--- config.mk ---
export PLATFORM = asap7
export DESIGN_NAME = alu_bist
export DESIGN_NICKNAME = d
export VERILOG_FILES = /design/src/rtl/alu_bist_pkg.sv /design/src/rtl/alu_bist_rom.sv /design/src/rtl/alu_bist.sv
export SDC_FILE = /design/constraint.sdc
export NUM_CORES = 1
export LEC_CHECK = 0
export BUFFER_PORTS_ARGS = -buffer_cell BUFx2_ASAP7_75t_R
export CORE_AREA = 3 3 13.6 13.8
export CORNER = TC
export DETAILED_ROUTE_END_ITERATION = 6
export DIE_AREA = 0 0 16.6 16.8
export PLACE_DENSITY = 0.61
export RECOVER_POWER = 100
export SETUP_SLACK_MARGIN = 15.0
export SLEW_MARGIN = 5
export SYNTH_ARGS = -nofsm -noshare
export SYNTH_HDL_FRONTEND = slang
export SYNTH_SLANG_ARGS = --single-unit
export TNS_END_PERCENT = 100
--- constraint.sdc ---
# times in ps, capacitances in fF
create_clock -name clk -period 380 [get_ports clk]
set_clock_uncertainty 20 [all_clocks]
set_input_delay 76 -clock clk [delete_from_list [all_inputs] [get_ports clk]]
set_output_delay 76 -clock clk [all_outputs]
set_load 1 [all_outputs]
--- src/rtl/alu_bist_pkg.sv ---
// Shared definitions for the ALU built-in self-test: op codes, FSM encoding
// and the layout of one test vector.
package alu_bist_pkg;

    localparam logic [3:0] OP_AND = 4'b0000;
    localparam logic [3:0] OP_OR  = 4'b0001;
    localparam logic [3:0] OP_ADD = 4'b0010;
    localparam logic [3:0] OP_SUB = 4'b0110;
    localparam logic [3:0] OP_SLT = 4'b0111;
    localparam logic [3:0] OP_NOR = 4'b1100;

    localparam logic [3:0] NO_FAIL_INDEX = 4'hF;
    localparam logic [3:0] FAIL_COUNT_MAX = 4'hF;

    typedef enum logic [2:0] {
        ST_IDLE   = 3'd0,
        ST_DRIVE  = 3'd1,
        ST_SETTLE = 3'd2,
        ST_CHECK  = 3'd3,
        ST_DONE   = 3'd4
    } bist_state_t;

    typedef struct packed {
        logic [3:0]  op;
        logic [31:0] a;
        logic [31:0] b;
        logic [31:0] result;
    } vector_t;

    // Flags the ALU must report for a given result: {ZR, NG}.
    function automatic logic [1:0] expected_flags(input logic [31:0] result);
        return {(result == 32'd0), result[31]};
    endfunction

endpackage

--- src/rtl/alu_bist_rom.sv ---
// Fixed ALU test-vector table; a combinational index-to-record lookup kept
// apart from the controller so the table can be swapped independently.
module alu_bist_rom
    import alu_bist_pkg::*;
(
    input  logic [3:0] index,
    output vector_t    vector
);

    // Table lookup; unused indices return an all-zero AND vector.
    always_comb begin
        vector = '{OP_AND, 32'd0, 32'd0, 32'd0};
        case (index)
            4'd0:    vector = '{OP_ADD, 32'd2565, 32'd1560, 32'h0000101D};
            4'd1:    vector = '{OP_AND, 32'd2565, 32'd1560, 32'h00000200};
            4'd2:    vector = '{OP_SUB, 32'd2565, 32'd1560, 32'h000003ED};
            4'd3:    vector = '{OP_OR,  32'd2565, 32'd1560, 32'h00000E1D};
            4'd4:    vector = '{OP_NOR, 32'd2565, 32'd1560, 32'hFFFFF1E2};
            4'd5:    vector = '{OP_SLT, 32'd2565, 32'd1560, 32'h00000000};
            4'd6:    vector = '{OP_SLT, 32'd1560, 32'd2565, 32'h00000001};
            4'd7:    vector = '{OP_SUB, 32'd1560, 32'd1560, 32'h00000000};
            4'd8:    vector = '{OP_SUB, 32'd1560, 32'd2565, 32'hFFFFFC13};
            default: vector = '{OP_AND, 32'd0, 32'd0, 32'd0};
        endcase
    end

endmodule

--- src/rtl/alu_bist.sv ---
// ALU self-test controller: walks the vector table, drives the ALU, waits for
// it to settle, then checks result and flags and accumulates a verdict.
module alu_bist
    import alu_bist_pkg::*;
#(
    parameter int SETTLE_CYCLES = 1,
    parameter int STOP_ON_FAIL  = 0,
    parameter int NUM_VECTORS   = 9
) (
    input  logic        clk,
    input  logic        reset,
    input  logic        start,
    output logic [3:0]  alu_operation,
    output logic [31:0] alu_in_x,
    output logic [31:0] alu_in_y,
    input  logic [31:0] alu_out_s,
    input  logic        alu_zr,
    input  logic        alu_ng,
    output logic        busy,
    output logic        done,
    output logic        pass,
    output logic [3:0]  fail_count,
    output logic [3:0]  first_fail_index
);

    localparam logic [3:0] LAST_INDEX  = 4'(NUM_VECTORS - 1);
    localparam logic [3:0] SETTLE_LAST = 4'(SETTLE_CYCLES - 1);

    bist_state_t state;
    bist_state_t state_next;
    logic [3:0]  index;
    logic [3:0]  wait_count;
    vector_t     vec;
    logic        mismatch;
    logic        halt;
    logic [3:0]  fail_count_inc;

    alu_bist_rom u_rom (
        .index  (index),
        .vector (vec)
    );

    // Compare the sampled ALU outputs with the current table entry.
    always_comb begin
        mismatch = (alu_out_s != vec.result) ||
                   ({alu_zr, alu_ng} != expected_flags(vec.result));
        halt     = (index == LAST_INDEX) || ((STOP_ON_FAIL != 0) && mismatch);
        if (fail_count == FAIL_COUNT_MAX) begin
            fail_count_inc = fail_count;
        end else begin
            fail_count_inc = fail_count + 4'd1;
        end
    end

    // Next-state logic.
    always_comb begin
        state_next = state;
        case (state)
            ST_IDLE: begin
                if (start) begin
                    state_next = ST_DRIVE;
                end else begin
                    state_next = ST_IDLE;
                end
            end
            ST_DRIVE: state_next = ST_SETTLE;
            ST_SETTLE: begin
                if (wait_count == SETTLE_LAST) begin
                    state_next = ST_CHECK;
                end else begin
                    state_next = ST_SETTLE;
                end
            end
            ST_CHECK: begin
                if (halt) begin
                    state_next = ST_DONE;
                end else begin
                    state_next = ST_DRIVE;
                end
            end
            ST_DONE: state_next = ST_IDLE;
            default: state_next = ST_IDLE;
        endcase
    end

    // State register.
    always_ff @(posedge clk) begin
        if (!reset) begin
            state <= ST_IDLE;
        end else begin
            state <= state_next;
        end
    end

    // Datapath and registered outputs; busy/done follow the state being entered.
    always_ff @(posedge clk) begin
        if (!reset) begin
            index            <= 4'd0;
            wait_count       <= 4'd0;
            alu_operation    <= OP_AND;
            alu_in_x         <= 32'd0;
            alu_in_y         <= 32'd0;
            busy             <= 1'b0;
            done             <= 1'b0;
            pass             <= 1'b0;
            fail_count       <= 4'd0;
            first_fail_index <= NO_FAIL_INDEX;
        end else begin
            busy <= (state_next != ST_IDLE);
            done <= (state_next == ST_DONE);
            case (state)
                ST_IDLE: begin
                    if (start) begin
                        index            <= 4'd0;
                        fail_count       <= 4'd0;
                        first_fail_index <= NO_FAIL_INDEX;
                        pass             <= 1'b0;
                    end
                end
                ST_DRIVE: begin
                    alu_operation <= vec.op;
                    alu_in_x      <= vec.a;
                    alu_in_y      <= vec.b;
                    wait_count    <= 4'd0;
                end
                ST_SETTLE: wait_count <= wait_count + 4'd1;
                ST_CHECK: begin
                    if (mismatch) begin
                        fail_count <= fail_count_inc;
                        if (first_fail_index == NO_FAIL_INDEX) begin
                            first_fail_index <= index;
                        end
                    end
                    // The verdict must include the check being retired now.
                    if (halt) begin
                        pass <= (fail_count == 4'd0) && !mismatch;
                    end else begin
                        index <= index + 4'd1;
                    end
                end
                ST_DONE: begin
                end
                default: begin
                end
            endcase
        end
    end

endmodule

After elaboration in Yosys (flattened, before gate mapping)
Memory sizes are Yosys's and may differ from the RTL's. A register that Yosys moved wholly into a read port is not among the register bits.
Index checks and enable logic that the tools add are counted.
Cells by class
  add/sub/neg operators: 3
  eq/ne operators: 15
  mux-type cells: 20
  reduce and logical (&&, ||, !) cells: 14
Operator list (number)
  4-bit two-way mux: 9
  32-bit zero test: 1
  32-bit inequality test: 1
  4-bit case mux with 2 select lines: 4
  4-bit by 1-bit adder with 4-bit output, second input constant: 3
  4-bit equality test, second input constant: 3
  2-bit inequality test, second input constant: 6
  3-bit case mux with 4 select lines: 1
  4-bit zero test: 2
  4-bit AND reduction: 2
  3-bit by 2-bit equality test with 1-bit output, second input constant: 2
  3-bit AND reduction: 2
  1-bit two-way mux: 4
  2-bit nonzero test: 2
  3-bit by 1-bit equality test with 1-bit output, second input constant: 1
  3-bit equality test, second input constant: 1
  3-bit zero test: 1
  3-bit two-way mux: 1
  3-bit nonzero test: 1
  2-bit inequality test: 1
  1-bit case mux with 2 select lines: 1
  1-bit logical AND: 1
  1-bit zero test: 1
  1-bit logical OR: 1
Word-level totals
  register bits: 90
  bits in read-only memories: 800
  bits of input ports: 37
  output and inout bits: 79
  logic and storage cells: 64
  memories kept: 1
Memory list
  (name not given): words 16, width 50, read ports 1, clocked after Yosys merged registers in 1, write ports 0, RTL line alu_bist_rom.sv:13  | case (index)

Depth between registers and ports, before layout
Gate-level depths: netlist (run 1).
  depth after elaboration: 7
  gate-level depth with buffers: 8
  depth with buffers taken out: 8

Modules after synthesis
A second synthesis (run 1) with hierarchy kept.
Unflattened totals
  cells, all modules: 610
  area, all modules: 72.229 um^2
Modules (own cells, without submodules)
  alu_bist: instances 1, cells each 485, area each 62.023 um^2, sequential area each 25.952 um^2
  alu_bist_rom: instances 1, cells each 125, area each 10.206 um^2, sequential area each 0.000 um^2

Worst setup path after synthesis (run 1)
OpenSTA, ideal clock, no wires.
  kind: input -> register
  start: input alu_out_s[14]
  end: register first_fail_index[0]
  setup time: 20.0 ps
  arrival time: 315.3 ps
  setup slack: 24.8 ps
  stages on the path: 7
  buffers on the path: 0
  cells stage by stage: INVx1 -> OA22x2 -> OR4x1 -> OR5x1 -> OR5x1 -> NAND3x1 -> OA33x2
On the way
  word-level cells in the longest chain between the ends: 4
Ends and longest elaborated chain
  start, declared: RTL line alu_bist.sv:16  | input logic [31:0] alu_out_s,
  32-bit inequality test: RTL line alu_bist.sv:45  | mismatch = (alu_out_s != vec.result) ||
  1-bit logical OR: RTL line alu_bist.sv:45
  2-bit inequality test (no source line)
  4-bit AND reduction (no source line)
  end signal, assigned: RTL line alu_bist.sv:131  | first_fail_index <= index;
  end, declared: RTL line alu_bist.sv:23  | output logic [3:0] first_fail_index
No other way between the ends.
A chain may end at the register's enable or synchronous reset.

Final worst setup path (run 1)
  start: register u_rom.vector[31] (netlist name)
  end: register first_fail_index[0]
On the way
  word-level cells in the longest chain between the ends: 5
Ends and longest elaborated chain
  32-bit zero test: RTL line alu_bist_pkg.sv:32  | return {(result == 32'd0), result[31]};
  2-bit inequality test: RTL line alu_bist.sv:46  | ({alu_zr, alu_ng} != expected_flags(vec.result));
  1-bit logical OR *: RTL line alu_bist.sv:45
  2-bit inequality test (no source line) *
  4-bit AND reduction (no source line) *
Mark *: on every way between the ends. The rest lies on a longest branch, timed or not.

==> results of run 1 <==
-- path summary, 6_finish.rpt --
| kind | slack, ps | endpoint | start |
|---|---|---|---|
| setup / recovery | 28 | first_fail_index[0] | u_rom.vector[31] |
| hold / removal | 32 | wait_count[0] | reset |
| setup reg to reg | 28 | first_fail_index[0] | u_rom.vector[31] |
| hold reg to reg | 51 | first_fail_index[2] | first_fail_index[2] |
-- kinds of logic after synthesis --
family	share of synthesized area [%]
buf+inv	18.2
simple gates	24.9
compound gates	17.2
flops	35.8
xor+xnor	3.81
other cells	0.114
-- power by group through the flow --
stage | logic, W | registers [W] | clock network, W
floorplan | 0.0000558 | 0.000167 | 0
global placement | 0.0000661 | 0.000168 | 0
detailed placement | 0.0000665 | 0.000168 | 0
CTS | 0.0000667 | 0.000161 | 0.0000709
global route | 0.0000713 | 0.000161 | 0.0000743
finish | 0.0000660 | 0.000161 | 0.0000691
-- placed cells by master, fill, tap and decap left out, types with 11 or more instances in the layout --
| master | instances |
|---|---|
| AND2x2 | 15 |
| OA21x2 | 15 |
| INVx1 | 41 |
| OR3x1 | 11 |
| AND3x1 | 11 |
| DFFHQNx1 | 47 |
| AO21x1 | 12 |
| NAND2x1 | 20 |
| OA211x2 | 16 |
| TIELOx1 | 50 |
| BUFx2 | 75 |
-- worst min-delay path: cells and delay by family --
kind | cells | cell delay (ps)
buf+inv | 2 | 39
compound gates | 1 | 14
-- state kept, by name, indices dropped and copies added, names as in the netlist --
| signal | flops |
|---|---|
| alu_in_x | 2 |
| state | 3 |
| index | 4 |
| pass | 1 |
| alu_in_y | 3 |
| u_rom.vector | 17 |
| alu_operation | 4 |
| fail_count | 4 |
| busy | 1 |
| wait_count | 4 |
| first_fail_index | 4 |
-- per-stage QoR --
step | setup slack (ps) | hold WS, ps | power, W
finish | 27.8 | 31.6 | 0.000296
global route | 16.6 | 29.8 | 0.000307
CTS | 26.9 | 30.4 | 0.000299
detailed placement | 5.17 | 52.1 | 0.000234
global placement | 6.93 | 52.4 | 0.000234
floorplan | 24.8 | 49.8 | 0.000223
-- layout make-up --
| type | instances | area (sq um) |
|---|---|---|
| fill | 587 | 67.3 |
| clock buffer | 5 | 0.365 |
| inverter | 41 | 1.79 |
| clock inverter | 3 | 0.292 |
| tie | 50 | 2.19 |
| sequential | 47 | 13.7 |
| multi-input combinational | 168 | 17.5 |
| timing repair buffer | 74 | 5.51 |
| tap | 78 | 2.27 |
-- synth_stat cells, types with 2 or more instances --
master	count
AOI21x1	8
OA21x2	15
OR2x2	3
BUFx3	2
INVx1	39
OR3x1	11
OR5x1	4
AO21x1	12
NOR2x1	10
DFFHQNx1	47
AND2x2	14
INVx2	2
OR4x1	8
AND3x1	11
OA211x2	16
AND4x1	7
OA22x2	2
AOI22x1	2
XOR2x2	3
BUFx2	66
XNOR2x2	5
AND5x1	10
NAND2x1	20
-- per-layer routing --
layer	track usage (%)	vias to the layer above	part of all wire, %
M7	0	-	0
M6	0	0	0
M5	3.56	0	15
M4	2.28	85	12
M3	6.88	159	42
M2	6.48	1339	31
M1	-	1116	-
==> impl_results.rst, run 1 <==
.. list-table::
   :header-rows: 1

   * - Metric
     - Value
   * - Skew-Pair Late Insertion Delay
     - 57 ps
   * - Mean cell area of the mapped netlist
     - 0.117 sq um
   * - CTS Sinks
     - 47
   * - Worst Path Max Fanout
     - 12
   * - Count of pins over their slew limit
     - 0
   * - Share of the synthesized area in the top cell type
     - 35.8%
   * - Peak supply drop
     - 2270 uV
   * - Largest net degree at the start of global routing
     - 29
   * - Width of the die
     - 16.6 um
   * - Filler-free cell count of the finished design
     - 466
   * - Cell-by-cell listing of the critical path
     - OA22x2 > OR4x1 > OR5x1 > OR5x1 > BUFx6f > NAND3x1 > OA33x2
   * - Global-route wire length before repair
     - 1370 um
   * - Final Hold Vio Count
     - 0
   * - Number of gates on the worst path with buffers counted
     - 7
   * - Placed cell area
     - 43.1 sq um
   * - Area grow syn2layout
     - 14.0%
   * - Final TNS setup
     - 0 ps
   * - Sum of M4 wire segment lengths after detailed routing
     - 108 um
   * - CTS tree
     - done
   * - HPWL after detailed placement
     - 815 um
   * - Share of power burned in combinational logic
     - 22.3%
   * - Cell Count Post-Placement
     - 458
   * - Post-synth ARST share
     - 0%
   * - Cell internal pwr
     - 0.000206 W
   * - Drt via density
     - 5.79
   * - TritonCTS Buffers
     - 5
   * - Fraction of layout cells with a size suffix above 1
     - 36.9%
   * - Count of H-tree levels built during CTS
     - 2
   * - GRT overflow
     - 0
   * - Slowest cell on the critical path
     - DFFHQNx1
   * - DR DRC count
     - 0
   * - Switching portion of total power
     - 30.4%
   * - Largest delay contributor family on the critical path
     - simple AND/OR/NAND/NOR gates
   * - Worst-path clk slew
     - 46 ps
   * - Worst endpoint required time
     - 406 ps
   * - Root Buffer Master
     - BUFx2
   * - Number of placement rows
     - 39
   * - Fin util
     - 39.3%
   * - Buffers added on ports
     - 65
   * - First-pass detailed-route iteration total
     - 4
   * - Cells on worst reg2reg path
     - 7
   * - Final ANT Viol Nets
     - 0
   * - Routed wire length on M3
     - 388 um
   * - Element type at the critical path start
     - flip-flop
   * - Antenna diode instance count
     - 0
   * - DRC marker count from the first detailed-route iteration
     - 41
   * - Count of unique library cells instantiated by Yosys
     - 32
   * - Per-cell routed wire length
     - 2.00 um
   * - Total of max-cap violations
     - 0
   * - Worst min-delay path category
     - in -> reg
   * - Actual slew at the worst max-slew pin
     - 75.0 ps
   * - Synth warnings
     - 1
   * - Cells resized by post-CTS repair
     - 0
   * - Clock Tree Buf Depth
     - 2
   * - Count of cells along the worst hold path
     - 3
   * - Die Area
     - 279 sq um
   * - Clock period minus final worst setup slack
     - 352 ps
   * - Sum of buffers and inverters on the critical path
     - 1
   * - Biggest area contributors in the synthesized netlist
     - DFFHQNx1 (36%), BUFx2 (13%), OA211x2 (4.9%)
   * - Die height
     - 16.8 um
   * - Kind of end point of the critical path
     - flip-flop
   * - Fin nets
     - 424
   * - Share of power burned in the clock network
     - 23.4%
   * - Gate Count Post-Synth
     - 326
   * - Final Cycle Share
     - 92.7%
   * - P_leak
     - 37.9 nW
   * - Fmax
     - 2840 MHz
   * - Power density over cell area
     - 6790 nW/um^2
   * - Critical Path Most Common Cell
     - OR5x1
   * - I/O pin count
     - 116
   * - Floorplan core area
     - 111 sq um
   * - Reg power frac
     - 54.3%
   * - Via count
     - 2699
   * - Most used flip-flop cell after synthesis
     - DFFHQNx1
   * - Run status
     - finished clean
   * - Final design instance area without fill
     - 43.6 sq um
   * - Combined global-route utilization of all metal layers
     - 3.85%
   * - Net switching component of the power
     - 0.0000899 W
   * - Routability-driven placement congestion ratio
     - 0.537
   * - Initial core utilization
     - 34.5%
   * - FF+latch count, synth
     - 47
   * - Arr. time, crit path
     - 379 ps
   * - Post-synthesis cell type with the largest combined area
     - DFFHQNx1
   * - Vias in the first global route
     - 2578
   * - Number of hold-repair buffers added at the cts stage
     - 0
   * - Setup repair bufs after CTS
     - 0
   * - Total standard cell area after synthesis
     - 38.2 sq um
   * - Delay of the slowest critical-path stage
     - 76 ps
   * - Final setup fails
     - 0
   * - Sequential fraction of the synthesis area
     - 35.8%
   * - Worst setup path category
     - reg -> reg
   * - Slew headroom
     - 76.6%
   * - Detailed-routing wirelength on M2
     - 292 um
   * - Setup repair after global routing missed its margin
     - no
   * - Total routed wirelength
     - 932 um
(Power assumes the default switching activity.)
==> run 2, diff against run 1 <==
--- a/config.mk
+++ b/config.mk
@@ -5,11 +5,12 @@
 export SDC_FILE = /design/constraint.sdc
 export NUM_CORES = 1
 export LEC_CHECK = 0
+export ABC_AREA = 1
 export BUFFER_PORTS_ARGS = -buffer_cell BUFx2_ASAP7_75t_R
-export CORE_AREA = 3 3 13.6 13.8
+export CORE_AREA = 3 3 14.2 14.4
 export CORNER = TC
 export DETAILED_ROUTE_END_ITERATION = 6
-export DIE_AREA = 0 0 16.6 16.8
+export DIE_AREA = 0 0 17.2 17.4
 export PLACE_DENSITY = 0.61
 export RECOVER_POWER = 100
 export SETUP_SLACK_MARGIN = 15.0
==> run 2 against run 1 <==
Die area up 7.3%. Synthesized area is 13% higher. Final cell count increased by 14%. Worst hold slack lost 9.6 ps. Critical path type unchanged. Largest cell class unchanged. Highest routed layer unchanged.
==> impl_results.rst, run 2 <==
.. list-table::
   :header-rows: 1

   * - Metric
     - Value
   * - Highest-count cells in the layout ignoring fill and taps
     - BUFx2 (68), INVx1 (55), NAND2x1 (51) (was BUFx2 (75), TIELOx1 (50), DFFHQNx1 (47))
   * - Cells on worst reg2reg path
     - 10 (was 7)
   * - Worst endpoint required time
     - 408 ps (was 406 ps)
   * - Worst-path clk slew
     - 28 ps (was 46 ps)
   * - Most numerous cell in the Yosys netlist
     - BUFx2 (unchanged)
   * - Clock period minus final worst setup slack
     - 350 ps (was 352 ps)
   * - Origin of the worst min-delay path
     - reset (unchanged)
   * - Global-route wire length before repair
     - 1460 um (was 1370 um)
   * - Most frequent standard cell in the layout excluding fill and tap cells
     - BUFx2 (unchanged)
   * - Floorplan core area
     - 123 sq um (was 111 sq um)
   * - Antenna diode instance count
     - 0 (unchanged)
   * - Area grow syn2layout
     - 13.2% (was 14.0%)
   * - Actual slew at the worst max-slew pin
     - 80.9 ps (was 75.0 ps)
   * - First-pass detailed-route iteration total
     - 4 (unchanged)
   * - Post-synthesis cell type with the largest combined area
     - DFFHQNx1 (unchanged)
   * - I/O pin count
     - 116 (unchanged)
   * - TritonCTS Buffers
     - 5 (unchanged)
   * - Setup repair bufs after CTS
     - 0 (unchanged)
   * - Largest net degree at the start of global routing
     - 23 (was 29)
   * - Total standard cell area after synthesis
     - 43.0 sq um (was 38.2 sq um)
   * - Filler Cells Inserted
     - 695 (was 587)
   * - Post-synth ARST share
     - 0% (unchanged)
   * - Worst hold endpoint
     - wait_count[2] (was wait_count[0])
   * - FF+latch count, synth
     - 47 (unchanged)
   * - HPWL after detailed placement
     - 879 um (was 815 um)
   * - Peak supply drop
     - 2620 uV (was 2270 uV)
   * - Number of hold-repair buffers added at the cts stage
     - 0 (unchanged)
   * - Final Hold Vio Count
     - 0 (unchanged)
   * - Fin util
     - 39.5% (was 39.3%)
   * - Routability-driven placement congestion ratio
     - 0.521 (was 0.537)
   * - Fraction of layout cells with a size suffix above 1
     - 25.9% (was 36.9%)
   * - Width of the die
     - 17.2 um (was 16.6 um)
   * - Setup repair after global routing missed its margin
     - no (unchanged)
   * - Most numerous cell types in the synthesized netlist
     - BUFx2 (63), INVx1 (53), NAND2x1 (50), DFFHQNx1 (47), NOR2x1 (47) (was BUFx2 (66), DFFHQNx1 (47), INVx1 (39), NAND2x1 (20), OA211x2 (16))
   * - Mean cell area of the mapped netlist
     - 0.112 sq um (was 0.117 sq um)
   * - Power density over cell area
     - 6770 nW/um^2 (was 6790 nW/um^2)
   * - Root Buffer Master
     - BUFx4 (was BUFx2)
   * - Count of H-tree levels built during CTS
     - 2 (unchanged)
   * - Count of unique library cells instantiated by Yosys
     - 29 (was 32)
   * - Share of the synthesized area in the top cell type
     - 31.9% (was 35.8%)
   * - GRT overflow
     - 0 (unchanged)
   * - Per-cell routed wire length
     - 1.82 um (was 2.00 um)
   * - Run status
     - finished clean (unchanged)
   * - Worst min-delay path category
     - in -> reg (unchanged)
   * - Biggest area contributors in the synthesized netlist
     - DFFHQNx1 (32%), BUFx2 (11%), NAND2x1 (10%) (was DFFHQNx1 (36%), BUFx2 (13%), OA211x2 (4.9%))
   * - Final design instance area without fill
     - 48.7 sq um (was 43.6 sq um)
   * - Worst Path Max Fanout
     - 10 (was 12)
   * - CTS Sinks
     - 47 (unchanged)
   * - Buffers added on ports
     - 65 (unchanged)
   * - Most used flip-flop cell after synthesis
     - DFFHQNx1 (unchanged)
   * - Cells resized by post-CTS repair
     - 0 (unchanged)
   * - Reg-to-reg setup timing slack
     - 30 ps (was 28 ps)
   * - Flip-flop count of the largest register, all copies and words added
     - 17 (unchanged)
   * - Initial core utilization
     - 34.9% (was 34.5%)
   * - Count of pins over their slew limit
     - 0 (unchanged)
   * - Die Area
     - 299 sq um (was 279 sq um)
   * - Sequential fraction of the synthesis area
     - 31.9% (was 35.8%)
   * - DR DRC count
     - 0 (unchanged)
   * - Final ANT Viol Nets
     - 0 (unchanged)
   * - PnR worst setup slack
     - 30.2 ps (was 27.8 ps)
   * - Slew headroom
     - 74.7% (was 76.6%)
   * - Element type at the critical path start
     - flip-flop (unchanged)
   * - Placed cell area
     - 48.0 sq um (was 43.1 sq um)
   * - Total of max-cap violations
     - 0 (unchanged)
   * - Number of placement rows
     - 41 (was 39)
   * - Via count
     - 2815 (was 2699)
   * - Skew-Pair Late Insertion Delay
     - 59 ps (was 57 ps)
   * - P_leak
     - 39.5 nW (was 37.9 nW)
   * - Gate Count Post-Synth
     - 385 (was 326)
   * - Fin nets
     - 484 (was 424)
   * - Worst Hold Slack
     - 21.9 ps (was 31.6 ps)
   * - DRC marker count from the first detailed-route iteration
     - 23 (was 41)
   * - Vias in the first global route
     - 2866 (was 2578)
   * - Worst setup path category
     - reg -> reg (unchanged)
   * - CTS tree
     - done (unchanged)
   * - Final Cycle Share
     - 92.0% (was 92.7%)
   * - Fmax
     - 2860 MHz (was 2840 MHz)
   * - Final TNS setup
     - 0 ps (unchanged)
   * - Combined global-route utilization of all metal layers
     - 3.88% (was 3.85%)
   * - Clock Tree Buf Depth
     - 2 (unchanged)
   * - Arr. time, crit path
     - 377 ps (was 379 ps)
   * - Drt via density
     - 5.31 (was 5.79)
   * - Footprint of the multi-input gates
     - 21.7 sq um (was 17.5 sq um)
   * - Die height
     - 17.4 um (was 16.8 um)
   * - Seq. cell area
     - 13.7 sq um (unchanged)
   * - Synth warnings
     - 1 (unchanged)
   * - Total routed wirelength
     - 966 um (was 932 um)
   * - Worst setup slack before clock tree synthesis
     - 38.1 ps (was 5.17 ps)
   * - Critical R2R Capture
     - u_rom.vector[9] (was first_fail_index[0])
   * - Count of cells along the worst hold path
     - 2 (was 3)
   * - Final setup fails
     - 0 (unchanged)
   * - Kind of end point of the critical path
     - flip-flop (unchanged)
   * - Worst reg2reg path startpoint
     - state[0] (was u_rom.vector[31])
## run 2: cell count changes in the layout (fill, tap and decap cells not counted), sizes merged, moves of 4 or more
cell / previous run / this run
NAND3: 1 / 9
AOI21: 8 / 28
OR4: 8 / 1
OA211: 16 / 2
NAND2: 20 / 53
OR5: 4 / 0
AND5: 10 / 0
INV: 44 / 62
OR3: 11 / 7
OA21: 15 / 5
AND4: 7 / 0
OAI21: 1 / 12
NOR2: 10 / 48
## run 2: cell type report
cell class                      instances  area share (%)
Multi-Input combinational cell        213            44.5
Sequential cell                        47            28.1
Timing Repair Buffer                   71            10.8
Inverter                               59            5.51
Tap cell                               82            4.91
Tie cell                               50            4.49
Clock buffer                            5            1.05
Clock inverter                          3           0.599
## run 2: worst max path at each step
| stage | from | endpoint | slack (ps) |
|---|---|---|---|
| 6_report | state[0] | u_rom.vector[9] | 30 |
| 5_1_grt | state[1] | u_rom.vector[11] | 12 |
| 4_1_cts | state[2] | u_rom.vector[4] | 36 |
| 3_5_place_dp | state[2] | u_rom.vector[97] | 38 |
| 3_3_place_gp | state[2] | u_rom.vector[97] | 45 |
| 2_1_floorplan | u_rom.vector[31] | fail_count[2] | 47 |
## run 2: through the flow
stage          total power (W)  std cells
4_1_cts               0.000334        530
5_1_grt               0.000342        530
6_report              0.000329        530
3_5_place_dp          0.000257        522
2_1_floorplan         0.000242        434
3_3_place_gp          0.000257        522
## run 2: cells by family (layout without fill, tap and decap cells)
logic type / Yosys count / count (layout) / share of synthesized area (%)
xor gates and xnor gates: 7 / 7 / 2.61
other: 1 / 50 / 0.102
and+or+nand+nor: 143 / 143 / 31.8
AOI/OAI and AO/OA: 63 / 63 / 16.0
DFF: 47 / 47 / 31.9
buffers and inverters: 124 / 138 / 17.6
## run 2: worst max-delay path, stage by stage (launching register included)
cell and delay, ps:
DFFHQNx1 61, INVx1 26, NAND3x2 28, INVx5 24
NAND2x2 15, NAND2x1 19, INVx2 15, AOI21x1 39
NOR2x1 36, INVx1 26, AND2x2 25
## run 2: routing by layer
layer	global-route usage, %	part of all wire, %	vias to the layer above	wire [um]
M6	0	0	0	0
M1	-	-	1198	-
M2	6.47	32	1372	313
M3	6.72	39	157	377
M5	4.25	20	0	195
M7	0	0	-	0
M4	2.05	8.3	88	80
## run 2: where the power goes
part	internal, W	leakage [nW]	total, W	switching, W
clock network	0.0000287	0.955	0.0000804	0.0000517
logic	0.0000349	28.2	0.0000830	0.0000480
registers	0.000160	10.3	0.000166	0.00000624
==> run 3, diff against run 2 <==
--- a/config.mk
+++ b/config.mk
@@ -7,15 +7,17 @@
 export LEC_CHECK = 0
 export ABC_AREA = 1
 export BUFFER_PORTS_ARGS = -buffer_cell BUFx2_ASAP7_75t_R
-export CORE_AREA = 3 3 14.2 14.4
+export CORE_AREA = 3 3 18.1 18.3
 export CORNER = TC
 export DETAILED_ROUTE_END_ITERATION = 6
-export DIE_AREA = 0 0 17.2 17.4
-export PLACE_DENSITY = 0.61
+export DIE_AREA = 0 0 21.1 21.3
+export PLACE_DENSITY = 0.57
 export RECOVER_POWER = 100
 export SETUP_SLACK_MARGIN = 15.0
 export SLEW_MARGIN = 5
 export SYNTH_ARGS = -nofsm -noshare
 export SYNTH_HDL_FRONTEND = slang
+export SYNTH_HIERARCHICAL = 1
+export SYNTH_MINIMUM_KEEP_SIZE = 0
 export SYNTH_SLANG_ARGS = --single-unit
 export TNS_END_PERCENT = 100
==> run 3 against run 2 <==
The run now ends with setup timing unresolved. Sequential share of layout area increased by 0.83 points. Sequential power up 110%. Die area up 50%. Critical endpoint is now fail_count[2]. Clock power rose to 2.5 times the previous value. Critical path depth rose by 5. Wire length grew 65%. Maximum frequency decreased by 14%. Synthesized cell count up 74%.
==> impl_results.rst, run 3 <==
.. list-table::
   :header-rows: 1

   * - Metric
     - Value
   * - Routability-driven placement congestion ratio
     - 0.537 (was 0.521)
   * - Origin of the worst min-delay path
     - start (was reset)
   * - Slew headroom
     - 65.8% (was 74.7%)
   * - Per-cell routed wire length
     - 1.79 um (was 1.82 um)
   * - XOR/XNOR Fraction of Synth Area
     - 5.96% (was 2.61%)
   * - Adder and majority cell fraction of the synthesized area
     - 0.168% (was 0%)
   * - Drt via density
     - 5.58 (was 5.31)
   * - Width of the die
     - 21.1 um (was 17.2 um)
   * - Kind of end point of the critical path
     - flip-flop (unchanged)
   * - Worst-path clk slew
     - 28 ps (about the same)
   * - Run status
     - complete, but fails checks (was finished clean)
   * - Violations in the final reports
     - setup timing
   * - Worst Path Max Fanout
     - 24 (was 10)
   * - Number of placement rows
     - 55 (was 41)
   * - Area grow syn2layout
     - 14.8% (was 13.2%)
   * - TritonCTS Buffers
     - 9 (was 5)
   * - Final TNS setup
     - -176 ps (was 0 ps)
   * - Highest-count cells in the layout ignoring fill and taps
     - OA21x2 (145), BUFx2 (119), INVx1 (105) (was BUFx2 (68), INVx1 (55), NAND2x1 (51))
   * - CTS Sinks
     - 89 (was 47)
   * - Root Buffer Master
     - BUFx4 (unchanged)
   * - Clock Tree Buf Depth
     - 2 (unchanged)
   * - Arr. time, crit path
     - 443 ps (was 377 ps)
   * - Simple-gate share of the synthesized area
     - 17.9% (was 31.8%)
   * - Most frequent standard cell in the layout excluding fill and tap cells
     - OA21x2 (was BUFx2)
   * - Die height
     - 21.3 um (was 17.4 um)
   * - Global-route wire length before repair
     - 2470 um (was 1460 um)
   * - Actual slew at the worst max-slew pin
     - 109 ps (was 80.9 ps)
   * - Clock period minus final worst setup slack
     - 408 ps (was 350 ps)
   * - DR DRC count
     - 0 (unchanged)
   * - Most numerous cell in the Yosys netlist
     - OA21x2 (was BUFx2)
   * - Count of H-tree levels built during CTS
     - 3 (was 2)
   * - Antenna diode instance count
     - 0 (unchanged)
   * - Worst setup path category
     - reg -> reg (unchanged)
   * - Cells on worst reg2reg path
     - 15 (was 10)
   * - Gate Count Post-Synth
     - 669 (was 385)
   * - Element type at the critical path start
     - flip-flop (unchanged)
   * - Total standard cell area after synthesis
     - 78.0 sq um (was 43.0 sq um)
   * - Cell Count Post-Placement
     - 871 (was 522)
   * - Critical Path Most Common Cell
     - NOR2x2 (was INVx1)
   * - Reg-to-reg setup timing slack
     - -28 ps (was 30 ps)
   * - Die Area
     - 449 sq um (was 299 sq um)
   * - Buffers added on ports
     - 115 (was 65)
   * - Initial core utilization
     - 34.9% (about the same)
   * - Final ANT Viol Nets
     - 0 (unchanged)
   * - Cell-by-cell listing of the critical path
     - INVx1 > BUFx6f > INVx8 > NAND3x2 > OAI21x1 > BUFx10 > XOR2x2 > NOR2x2 > NAND2x2 > NOR3x2 > NAND2x2 > NOR2x2 > AOI21x1 > NOR2x1 > NOR2x2 (was INVx1 > NAND3x2 > INVx5 > NAND2x2 > NAND2x1 > INVx2 > AOI21x1 > NOR2x1 > INVx1 > AND2x2)
   * - Most numerous cell types in the synthesized netlist
     - OA21x2 (145), BUFx2 (108), INVx1 (105), DFFHQNx1 (89), NOR2x1 (53) (was BUFx2 (63), INVx1 (53), NAND2x1 (50), DFFHQNx1 (47), NOR2x1 (47))
   * - Most used flip-flop cell after synthesis
     - DFFHQNx1 (unchanged)
   * - Combined global-route utilization of all metal layers
     - 4.28% (was 3.88%)
   * - Post-synthesis cell type with the largest combined area
     - DFFHQNx1 (unchanged)
   * - Power density over cell area
     - 8570 nW/um^2 (was 6770 nW/um^2)
   * - Fraction of layout cells with a size suffix above 1
     - 49.2% (was 25.9%)
   * - Compound-Gate Fraction of Synth Area
     - 25.4% (was 16.0%)
   * - Worst endpoint required time
     - 415 ps (was 408 ps)
   * - I/O pin count
     - 116 (unchanged)
   * - Worst hold endpoint
     - busy (was wait_count[2])
   * - Vias in the first global route
     - 4521 (was 2866)
   * - Biggest area contributors in the synthesized netlist
     - DFFHQNx1 (33%), OA21x2 (19%), BUFx2 (10%) (was DFFHQNx1 (32%), BUFx2 (11%), NAND2x1 (10%))
   * - Count of pins over their slew limit
     - 0 (unchanged)
   * - Skew-Pair Late Insertion Delay
     - 65 ps (was 59 ps)
   * - Fmax
     - 2450 MHz (was 2860 MHz)
   * - Slowest cell on the critical path
     - DFFHQNx1 (unchanged)
   * - GRT overflow
     - 0 (unchanged)
   * - Peak supply drop
     - 1980 uV (was 2620 uV)
   * - Floorplan core area
     - 224 sq um (was 123 sq um)
   * - Largest regs
     - alu_in_x x32, alu_in_y x32
   * - PnR worst setup slack
     - -28.3 ps (was 30.2 ps)
   * - Synth warnings
     - 33 (was 1)
   * - CTS tree
     - done (unchanged)
   * - Count of unique library cells instantiated by Yosys
     - 36 (was 29)
   * - Total routed wirelength
     - 1590 um (was 966 um)
   * - Sequential fraction of the synthesis area
     - 33.3% (was 31.9%)
   * - Count of cells along the worst hold path
     - 3 (was 2)
   * - Via count
     - 4958 (was 2815)
   * - Largest family of logic cells by synthesized area
     - compound AO/OA/AOI/OAI gates (was simple AND/OR/NAND/NOR gates)
   * - Share of the synthesized area in the top cell type
     - 33.3% (was 31.9%)
   * - Largest net degree at the start of global routing
     - 40 (was 23)
   * - Filler-free cell count of the finished design
     - 888 (was 530)
   * - HPWL after detailed placement
     - 1260 um (was 879 um)
   * - First-pass detailed-route iteration total
     - 3 (was 4)
   * - Setup repair after global routing missed its margin
     - yes (was no)
   * - Worst reg2reg path startpoint
     - index[2] (was state[0])
   * - Mean cell area of the mapped netlist
     - 0.117 sq um (was 0.112 sq um)
   * - Worst min-delay path category
     - in -> reg (unchanged)
   * - Total of max-cap violations
     - 0 (unchanged)
   * - P_leak
     - 86.7 nW (was 39.5 nW)
   * - Final Cycle Share
     - 107% (was 92.0%)
   * - Delay of the slowest critical-path stage
     - 57 ps (was 61 ps)
   * - Fin nets
     - 810 (was 484)
   * - Final Hold Vio Count
     - 0 (unchanged)
   * - Critical R2R Capture
     - fail_count[2] (was u_rom.vector[9])
   * - Post-synth ARST share
     - 0% (unchanged)
   * - DRC marker count from the first detailed-route iteration
     - 42 (was 23)
   * - Final setup fails
     - 8 (was 0)
   * - FF+latch count, synth
     - 89 (was 47)
## run 3: changes by cell type in the layout (fill, tap and decap cells not counted), moves of 22 or more
cell,change
BUFx2,+51
BUFx3,+29
DFFHQNx1,+42
INVx1,+50
OA21x2,+140
XOR2x2,+22
## run 3: worst max path at each step
stage / from / endpoint / slack [ps] / cells past startpoint
floorplan: index[0] / fail_count[2] / -96 / 15
global placement: index[1] / fail_count[2] / -30 / 14
detailed placement: index[1] / fail_count[2] / -31 / 14
CTS: index[2] / fail_count[3] / -27 / 15
global route: index[2] / fail_count[3] / -45 / 15
finish: index[2] / fail_count[2] / -28 / 15
## run 3: per-layer routing
metal	part of all wire (%)	GRT usage [%]	wire, um	vias up
M1	-	-	-	2170
M2	40	8.98	638	2558
M3	42	7.40	662	169
M4	14	3.22	218	61
M5	4.4	1.54	70	0
M6	0	0	0	0
M7	0	0	0	-
## run 3: timing repair
action | 4_1_cts | 5_1_grt
setup buffers | 0 | 1
setup endpoints to repair | 9 | 9
gates resized for setup | 2 | 0
pin swaps | 4 | 2
hold buffers | 0 | 0
## run 3: through the flow
| stage | cell area (sq um) | total power [W] | utilization [%] | hold WS [ps] | setup slack [ps] |
|---|---|---|---|---|---|
| 6_report | 89.6 | 0.000768 | 40.0 | 33.6 | -28.3 |
| 5_1_grt | 89.6 | 0.000799 | 40.0 | 28.1 | -45.0 |
| 4_1_cts | 89.7 | 0.000781 | 40.1 | 30.5 | -27.3 |
| 3_5_place_dp | 87.4 | 0.000584 | 39.1 | 47.9 | -31.3 |
| 3_3_place_gp | 87.4 | 0.000584 | 39.1 | 47.3 | -30.5 |
| 2_1_floorplan | 80.4 | 0.000531 | - | 47.4 | -96.3 |
## run 3: worst max-delay path, delay by kind of cell (launching register included)
family                    cells  cell delay (ps)
DFF                           1               57
buffers and inverters         4               85
AOI/OAI and AO/OA             2               51
xor gates and xnor gates      1               42
and+or+nand+nor               8              132
## run 3: final cells by class
| cell class | instances | area [sq um] |
|---|---|---|
| clock buffer | 15 | 2.07 |
| clock inverter | 1 | 0.117 |
| fill | 1197 | 134 |
| inverter | 112 | 5.15 |
| multi-input combinational | 356 | 38.6 |
| sequential | 89 | 26.0 |
| tap | 110 | 3.21 |
| tie | 50 | 2.19 |
| timing repair buffer | 155 | 12.2 |
## run 3: cells by family after synthesis
logic type,after synthesis
AND/OR/NAND/NOR,138
flip-flops,89
buffers and inverters,223
AO/OA/AOI/OAI,188
XOR/XNOR,29
other,1
adder cells (fa/ha/maj),1
## run 3: report_power, final
part | switching, W | internal [W]
Clock | 0.0000985 | 0.000105
Combinational | 0.000109 | 0.000114
Sequential | 0.0000109 | 0.000330
Total | 0.000218 | 0.000549
